**src/rtl/ctrl_pkg.sv**
```systemverilog
// Shared definitions for the control sequencer: states, opcodes (same encoding as ALU FN), INSTR fields.
// Latency: n/a (package only).
// Backpressure: n/a. Optional build macro: CTRL_ILLEGAL_TRAP_EN adds the TRAP state.
package ctrl_pkg;

  // INSTR field positions
  localparam int OPC_MSB = 9;
  localparam int OPC_LSB = 6;
  localparam int RX_MSB  = 5;
  localparam int RX_LSB  = 4;
  localparam int RY_MSB  = 3;
  localparam int RY_LSB  = 2;

  // Opcodes; ALU opcodes double as the FN code seen by the ALU
  localparam logic [3:0] OP_LDI    = 4'h0;
  localparam logic [3:0] OP_MOV    = 4'h1;
  localparam logic [3:0] OP_ADD    = 4'h2;
  localparam logic [3:0] OP_SUB    = 4'h3;
  localparam logic [3:0] OP_INV    = 4'h4;
  localparam logic [3:0] OP_FLP    = 4'h5;
  localparam logic [3:0] OP_BIN_LO = 4'h6;
  localparam logic [3:0] OP_BIN_HI = 4'hB;
  localparam logic [3:0] OP_RSV_LO = 4'hC;

  typedef enum logic [2:0] {
    S_IDLE = 3'd0,
    S_T1   = 3'd1,
    S_T2   = 3'd2,
    S_T3   = 3'd3,
`ifdef CTRL_ILLEGAL_TRAP_EN
    S_T4   = 3'd4,
    S_TRAP = 3'd5
`else
    S_T4   = 3'd4
`endif
  } state_t;

  function automatic logic is_unary(input logic [3:0] op);
    return (op == OP_INV) || (op == OP_FLP);
  endfunction

  function automatic logic is_binary(input logic [3:0] op);
    return (op == OP_ADD) || (op == OP_SUB) || ((op >= OP_BIN_LO) && (op <= OP_BIN_HI));
  endfunction

  function automatic logic is_alu(input logic [3:0] op);
    return is_unary(op) || is_binary(op);
  endfunction

  function automatic logic is_reserved(input logic [3:0] op);
    return op >= OP_RSV_LO;
  endfunction

endpackage

```
**src/rtl/ctrl_seq_if.sv**
```systemverilog
// Bundle of the sequencer's start request, instruction and ALU/register-file strobes.
// Latency: n/a (wiring only).
// Backpressure: none; Exec is simply ignored while Busy is high.
interface ctrl_seq_if;
  logic       Exec;
  logic [9:0] INSTR;
  logic       Ain;
  logic       Gin;
  logic       Gout;
  logic [3:0] FN;
  logic [3:0] Rout;
  logic [3:0] Rin;
  logic       Qout;
  logic       ENW;
  logic       Busy;
  logic       Done;
  logic       Err;

  // Requester side: issues instructions, observes strobes
  modport master (
    output Exec, INSTR,
    input  Ain, Gin, Gout, FN, Rout, Rin, Qout, ENW, Busy, Done, Err
  );

  // Sequencer side
  modport slave (
    input  Exec, INSTR,
    output Ain, Gin, Gout, FN, Rout, Rin, Qout, ENW, Busy, Done, Err
  );
endinterface

```
**src/rtl/onehot_dec.sv**
```systemverilog
// 2-to-4 one-hot decoder with enable; all-zero output when disabled.
// Latency: combinational.
// Backpressure: n/a.
module onehot_dec (
  input  logic       en,
  input  logic [1:0] sel,
  output logic [3:0] y
);

  // Single bit set at the selected index when enabled
  always_comb begin
    y = 4'b0000;
    if (en) y[sel] = 1'b1;
  end

endmodule

```
**src/rtl/ctrl_seq.sv**
```systemverilog
// Multi-cycle control sequencer: decodes a captured instruction into ALU and register-file strobes.
// Latency: Done 1 cycle after capture (ldi/mov/reserved), 3 (unary), 4 (binary); outputs are Moore.
// Backpressure: Exec ignored while Busy; optional CTRL_ILLEGAL_TRAP_EN parks reserved opcodes in TRAP until Clr.
module ctrl_seq
  import ctrl_pkg::*;
(
  input logic     CLKb,
  input logic     Clr,
  ctrl_seq_if.slave bus
);

  state_t     state, nxt;
  logic [9:0] ir;

  logic [3:0] op;
  logic [1:0] rx, ry;
  logic       ain, gin, gout, qout, enw, busy, done, err;
  logic       rout_en, rin_en;
  logic [1:0] rout_sel;
  logic [3:0] fn;

  // Low instruction bits are carried in IR but never decoded
  logic unused_ir_lsb;
  assign unused_ir_lsb = ^ir[1:0];

  assign op = ir[OPC_MSB:OPC_LSB];
  assign rx = ir[RX_MSB:RX_LSB];
  assign ry = ir[RY_MSB:RY_LSB];

  // State and instruction register; IR only loads on a start from IDLE
  always_ff @(posedge CLKb) begin
    if (Clr) begin
      state <= S_IDLE;
      ir    <= 10'd0;
    end else begin
      state <= nxt;
      if ((state == S_IDLE) && bus.Exec) ir <= bus.INSTR;
    end
  end

  // Next-state and Moore strobe decode from state and IR
  always_comb begin
    nxt      = state;
    ain      = 1'b0;
    gin      = 1'b0;
    gout     = 1'b0;
    qout     = 1'b0;
    enw      = 1'b0;
    done     = 1'b0;
    err      = 1'b0;
    rout_en  = 1'b0;
    rout_sel = rx;
    rin_en   = 1'b0;
    busy     = (state != S_IDLE);
    fn       = ((state != S_IDLE) && is_alu(op)) ? op : 4'b0000;
    case (state)
      S_IDLE: begin
        // Unary ops have no A operand, so they skip the A-load step
        if (bus.Exec) nxt = is_unary(bus.INSTR[OPC_MSB:OPC_LSB]) ? S_T2 : S_T1;
      end
      S_T1: begin
        if (op == OP_LDI) begin
          enw    = 1'b1;
          rin_en = 1'b1;
          done   = 1'b1;
          nxt    = S_IDLE;
        end else if (op == OP_MOV) begin
          rout_en  = 1'b1;
          rout_sel = ry;
          rin_en   = 1'b1;
          done     = 1'b1;
          nxt      = S_IDLE;
        end else if (is_binary(op)) begin
          rout_en = 1'b1;
          ain     = 1'b1;
          nxt     = S_T2;
        end else if (is_reserved(op)) begin
          err = 1'b1;
`ifdef CTRL_ILLEGAL_TRAP_EN
          nxt  = S_TRAP;
`else
          done = 1'b1;
          nxt  = S_IDLE;
`endif
        end else begin
          nxt = S_IDLE;
        end
      end
      S_T2: begin
        rout_en  = 1'b1;
        rout_sel = ry;
        gin      = 1'b1;
        nxt      = S_T3;
      end
      S_T3: begin
        gout = 1'b1;
        nxt  = S_T4;
      end
      S_T4: begin
        qout   = 1'b1;
        rin_en = 1'b1;
        done   = 1'b1;
        nxt    = S_IDLE;
      end
`ifdef CTRL_ILLEGAL_TRAP_EN
      S_TRAP: begin
        err = 1'b1;
      end
`endif
      default: nxt = S_IDLE;
    endcase
  end

  onehot_dec u_rout_dec (
    .en  (rout_en),
    .sel (rout_sel),
    .y   (bus.Rout)
  );

  onehot_dec u_rin_dec (
    .en  (rin_en),
    .sel (rx),
    .y   (bus.Rin)
  );

  assign bus.Ain  = ain;
  assign bus.Gin  = gin;
  assign bus.Gout = gout;
  assign bus.FN   = fn;
  assign bus.Qout = qout;
  assign bus.ENW  = enw;
  assign bus.Busy = busy;
  assign bus.Done = done;
  assign bus.Err  = err;

endmodule
```
**src/flat_wrapper.sv**
```systemverilog
// flat-port wrapper written by rule: the top's interface ports become plain ports
module ctrl_seq_flat import ctrl_pkg::*;
  (CLKb, Clr, bus_Exec, bus_INSTR, bus_Ain, bus_Gin, bus_Gout, bus_FN, bus_Rout, bus_Rin, bus_Qout, bus_ENW, bus_Busy, bus_Done, bus_Err);
  ctrl_seq_if bus_i ();
  input logic CLKb;
  input logic Clr;
  input wire logic [$bits(bus_i.Exec)-1:0] bus_Exec;
  input wire logic [$bits(bus_i.INSTR)-1:0] bus_INSTR;
  output wire logic [$bits(bus_i.Ain)-1:0] bus_Ain;
  output wire logic [$bits(bus_i.Gin)-1:0] bus_Gin;
  output wire logic [$bits(bus_i.Gout)-1:0] bus_Gout;
  output wire logic [$bits(bus_i.FN)-1:0] bus_FN;
  output wire logic [$bits(bus_i.Rout)-1:0] bus_Rout;
  output wire logic [$bits(bus_i.Rin)-1:0] bus_Rin;
  output wire logic [$bits(bus_i.Qout)-1:0] bus_Qout;
  output wire logic [$bits(bus_i.ENW)-1:0] bus_ENW;
  output wire logic [$bits(bus_i.Busy)-1:0] bus_Busy;
  output wire logic [$bits(bus_i.Done)-1:0] bus_Done;
  output wire logic [$bits(bus_i.Err)-1:0] bus_Err;
  assign bus_i.Exec = bus_Exec;
  assign bus_i.INSTR = bus_INSTR;
  assign bus_Ain = bus_i.Ain;
  assign bus_Gin = bus_i.Gin;
  assign bus_Gout = bus_i.Gout;
  assign bus_FN = bus_i.FN;
  assign bus_Rout = bus_i.Rout;
  assign bus_Rin = bus_i.Rin;
  assign bus_Qout = bus_i.Qout;
  assign bus_ENW = bus_i.ENW;
  assign bus_Busy = bus_i.Busy;
  assign bus_Done = bus_i.Done;
  assign bus_Err = bus_i.Err;
  ctrl_seq u_core (.CLKb(CLKb), .Clr(Clr), .bus(bus_i));
endmodule
```
**config.mk**
```make
export PLATFORM = asap7
export DESIGN_NAME = ctrl_seq_flat
export DESIGN_NICKNAME = d
export VERILOG_FILES = /design/src/rtl/ctrl_pkg.sv /design/src/rtl/ctrl_seq_if.sv /design/src/rtl/onehot_dec.sv /design/src/rtl/ctrl_seq.sv /design/src/flat_wrapper.sv
export SDC_FILE = /design/constraint.sdc
export NUM_CORES = 1
export LEC_CHECK = 0
export BUFFER_PORTS_ARGS = -buffer_cell BUFx2_ASAP7_75t_R
export CAP_MARGIN = 5
export CELL_PAD_IN_SITES_DETAIL_PLACEMENT = 1
export CELL_PAD_IN_SITES_GLOBAL_PLACEMENT = 1
export CORE_MARGIN = 1.5
export CORE_UTILIZATION = 35
export CORNER = TC
export CTS_CLUSTER_SIZE = 24
export DETAILED_ROUTE_END_ITERATION = 10
export PLACE_DENSITY = 0.79
export SYNTH_ARGS = -nofsm -noshare
export SYNTH_HDL_FRONTEND = slang
export SYNTH_HIERARCHICAL = 1
export SYNTH_MINIMUM_KEEP_SIZE = 0
export SYNTH_SLANG_ARGS = --single-unit
```
**constraint.sdc**
```tcl
# times in ps, capacitances in fF
create_clock -name CLKb -period 295 [get_ports CLKb]
set_input_delay 44.25 -clock CLKb [delete_from_list [all_inputs] [get_ports CLKb]]
set_output_delay 44.25 -clock CLKb [all_outputs]
set_load 5 [all_outputs]
```
* Word-level counts from Yosys, hierarchy flattened
Cells that the tools add are included.
Cells by class: add/sub/neg operators 0, $mul 0, div/mod/pow operators 0, magnitude comparators 7, equal/unequal tests 12, shift operators 0, multiplexer cells 39, bitwise operators 0, reductions and logical operators 13
Operator list (count):
- 1-bit 2-to-1 mux | 22
- 4-bit by 3-bit == test with 1-bit output, second input constant | 4
- 4-bit 2-to-1 mux | 3
- 3-bit one-hot mux with 4 select lines | 1
- 3-bit 2-to-1 mux | 3
- 4-bit by 2-bit == test with 1-bit output, second input constant | 2
- 2-bit 2-to-1 mux | 4
- 3-bit by 2-bit == test with 1-bit output, second input constant | 2
- 2-bit by 3-bit < comparator with 1-bit output, second input constant | 2
- 1-bit one-hot mux with 2 select lines | 3
- 1-bit logical AND | 5
- 1-bit logical OR | 5
- 1-bit demux with 2-bit select | 2
- 4-bit by 1-bit == test with 1-bit output, second input constant | 1
- 2-bit by 1-bit >= comparator with 1-bit output, second input constant | 2
- 4-bit by 3-bit >= comparator with 1-bit output, second input constant | 1
- 4-bit >= comparator, second input constant | 1
- 4-bit less-or-equal comparator, second input constant | 1
- 4-bit logical NOT | 1
- 2-bit one-hot mux with 2 select lines | 1
- 3-bit by 1-bit == test with 1-bit output, second input constant | 1
- 3-bit == test, second input constant | 1
- 3-bit logical NOT | 1
- 3-bit nonzero test | 1
- 2-bit inequality test, second input constant | 1
Storage, ports and cells: register bits after elaboration 13, latch bits 0, bits in writable memories 0, bits in read-only memories 0, bits of input ports 13, output and inout bits 20, word-level logic and storage cells 73, memories kept 0

* Longest topological paths before layout
depth after elaboration 9, gate-level depth with buffers 7, depth with buffers taken out 7

* Cells and area by module
The synthesis kept the hierarchy.
By module, submodules not included:
- ctrl_seq | instances 1, cells each 81, area an instance 9.273 µm², seq. area each 3.208 µm²
- onehot_dec | instances 2, cells each 6, area an instance 0.510 µm², seq. area each 0.000 µm²

* Worst setup path before layout
Ideal clock, no wire load.
path kind register -> output, start point register u_core.state[1], end point output bus_Rout[3], arrival 228.1 ps, data required time 250.8 ps, setup slack 22.7 ps, cell stages (with the launch flop) 7, buffers on the path 0, path through DFFHQNx1 > INVx1 > AND3x4 > AOI21x1 > NAND2x1 > OA21x2 > AND3x1
Between the ends: longest elaborated chain between the ends 7, elaborated cells between the ends (all ways) 10, classes of those cells order compare (2); eq/ne (2); mux (5); reduce/logical (1)
RTL lines:
- start, declared | line ctrl_seq.sv:12 | state_t state, nxt;
- start signal, assigned | line ctrl_seq.sv:36 | state <= nxt;
- 3-bit by 2-bit == test with 1-bit output or 3-bit by 1-bit == test with 1-bit output (tied branches) | line ctrl_seq.sv:56 | case (state)
- 2-bit one-hot mux with 2 select lines (*) | line ctrl_seq.sv:56
- via u_core.rout_sel[1] | line ctrl_seq.sv:19 | logic [1:0] rout_sel;
- 2-bit by 3-bit < comparator with 1-bit output (not written as such) or 2-bit by 1-bit >= comparator with 1-bit output (tied branches) | line onehot_dec.sv:13 | if (en) y[sel] = 1'b1;
- 1-bit logical AND (not written as such) | line onehot_dec.sv:13
- 1-bit 2-to-1 mux (not written as such) | line onehot_dec.sv:13
- 1-bit demux with 2-bit select (*) | line onehot_dec.sv:13
- 4-bit 2-to-1 mux (*) | line onehot_dec.sv:13
- end, declared | line flat_wrapper.sv:13 | output wire logic [$bits(bus_i.Rout)-1:0] bus_Rout;
The timed path passes the listed nets; every way through them passes the cells marked *.

* Worst setup path in the final report
start point register u_core.state[1], end point output bus_Rout[2]
Same word-level chain as after synthesis.

==> impl_metrics.toml <==
[routing]
detail-route-antenna-nets = 0
post_drt_wl_per_cell_um = 1.62
vias = 1005
drtIter0Drc = 20
drc = 0
avgViaCountPerCell = 5.65
wl_um = 288
m3_length_um = 147
wl_m2_um = 106
dr.pass1.iters = 2
wl_m4_um = 21

[place]
gp_congestion = 0.517
port_buffers = 30
numPlacedInstances = 166
dp_hpwl_um = 223

[sta]
worst_clock_skew_ps = 2.17
final_hold_viol_count = 0
slew_viol_final = 0
worst_pin_slew_ps = 64.7
rsz0062_at_grt = "yes"
max_freq_mhz = 3090
tns_ps = -109
finalCriticalPeriod_ps = 324
finalWorstSetupSlack_ps = -29.0
period_share = 1.10
relSlewSlack = 0.798
setup_viol = 8

[yosys]
yosys_warnings = 35
seq_area_frac_synth = 0.312
ys_types = 24
synth.area.top_cells = "DFFHQNx1 31%, OA211x2 9.1%, AO21x1 7.6%, INVx1 7.6%, AND3x1 6.8%"
yosysTopAreaCell = "DFFHQNx1"
synth_nets = 106
synth_top_area_frac = 0.312
syn_area_um2 = 10.3
ys_seq_elements = 11
syn_inst = 93
syn_avg_cell_area_um2 = 0.111

[worst_setup_path]
arrival_ps = 280
cp_slowest_cell = "DFFHQNx1"
path_cells = "INVx1 -> AND3x4 -> AOI21x1 -> NAND2x1 -> OA21x2 -> INVx2 -> AND3x2 -> BUFx6f"
required_ps = 251
cp-start-kind = "flop"
crit_family = "simple AND/OR/NAND/NOR gates"
critPathKind = "reg2out"
crit_fanout = 5
crit_buf_inv = 3
slowest_delay_ps = 64
endpoint_kind = "output port"

[die]
fp.coreArea_um2 = 27.7
die_h_um = 8.42
die_w_um = 8.42
initial_core_util = 0.372
rows = 19
num_io_pins = 33
fp.dieArea_um2 = 70.9

[final_layout]
area_growth_pct = 53.4
nNetsFinal = 154
fin_cells = 178
n_antenna_cell = 0
drive_gt1_frac = 0.586

[power]
leakagePower_nw = 17.1
irDropWorstVdd_uv = 3470
p_per_area_mw_per_mm2 = 8730

[global_route]
grt_pass1_vias = 1043
grt_max_degree = 12
overflow = 0
grt_util_m2 = 0.100
grt_usage = 0.0524
grt_use_m3 = 0.115
grt_pass1_wl_um = 468
grt-busiest-layer = "M3"
gr-usage-m4 = 0.0225

[cts]
path_clk_slew_ps = 22
clock_latency_ps = 40
clock_sinks = 11
cts_tree = "done"
numCtsBuffers = 3
cts_hold_buffers = 0
clk_path_buf_depth = 2
h-tree-depth = 1
cts-root-buf = "BUFx2"

[worst_hold_path]
hold_class = "in2reg"

[job]
cap_violations = 0

[status]
violations = "negative setup slack"
status = "complete, but fails checks"
==> worst reg2reg max path: cells and delay by family, from the launching register on <==
kind	cells	stage delay, ps
DFF	1	66
buffers and inverters	2	56
AOI/OAI and AO/OA	2	55
and+or+nand+nor	1	35
==> cell families (layout without fill, tap and decap cells) <==
family,count (synthesis),after routing,synth area share
flip-flops,11,11,0.312
AO/OA/AOI/OAI,24,24,0.251
buffers and inverters,25,72,0.120
AND/OR/NAND/NOR,33,33,0.317
==> cells in the final DEF (no fill, tap or decap), drive strengths merged <==
master / n
OR3: 2
AO21: 10
OA211: 8
NOR2: 1
INV: 23
OR2: 1
BUF: 49
NAND2: 6
AND4: 2
AOI21: 1
AO32: 1
AND2: 4
AOI221: 1
OAI21: 1
AND3: 16
DFFHQN: 11
OR4: 1
OA21: 2
==> routing by layer <==
layer,vias to the layer above,part of all wire
M5,0,0.042
M1,407,-
M6,0,0
M2,531,0.37
M7,-,0
M3,44,0.51
M4,23,0.073
==> synth_stat cells, drive strengths merged <==
library cell  number
NAND2              6
OAI21              1
AOI21              1
OR4                1
AND3              16
BUF                2
DFFHQN            11
OR2                1
AND2               4
INV               23
AND4               2
OA211              8
AO32               1
AOI221             1
NOR2               1
OA21               2
AO21              10
OR3                2
==> layout make-up <==
type	instances	area, µm²
fillers	240	11.9
flip-flops and latches	11	3.21
inverters	23	1.09
multi-input cells	57	6.02
repair buffers	45	4.07
clock buffers	4	0.292
well taps	38	1.11
==> sequential cells by signal (all words and copies together) (netlist names) <==
| signal | flops |
|---|---|
| u_core/state | 3 |
| u_core/ir | 8 |
==> where the power goes <==
part	switching (mW)	total (mW)	internal [mW]
Clock	0.0156	0.0294	0.0137
Combinational	0.0287	0.0567	0.0280
Sequential	0.00278	0.0518	0.0490
==> final timing paths <==
check	depth (start not counted)	slack, ps	start	end
worst max register to register	5	80	u_core/state[0]	u_core/ir[8]
worst min-delay path	2	15	Clr	u_core/state[1]
worst min register to register	2	84	u_core/state[1]	u_core/state[1]
worst max-delay path	8	-29	u_core/state[1]	bus_Rout[2]
==> repair_timing <==
item / CTS / global route
gates resized for setup: 24 / 5
setup buffers: 6 / 2
cloned: 0 / 0
pin swaps: 6 / 5
endpoints found under the setup margin: 10 / 12
==> stage by stage <==
stage | area, µm² | util | power (mW) | hold slack [ps] | worst slack, ps
finish | 15.8 | 0.570 | 0.138 | 14.6 | -29.0
detailed placement | 14.0 | 0.507 | 0.103 | 61.6 | 5.94
global route | 15.8 | 0.570 | 0.142 | 13.6 | -38.0
CTS | 15.5 | 0.558 | 0.135 | 14.9 | -24.3
global placement | 14.0 | 0.507 | 0.102 | 60.3 | 9.39
floorplan | 10.3 | - | 0.0910 | 42.4 | 22.7
Note: power is estimated with default switching activity, not from simulation.
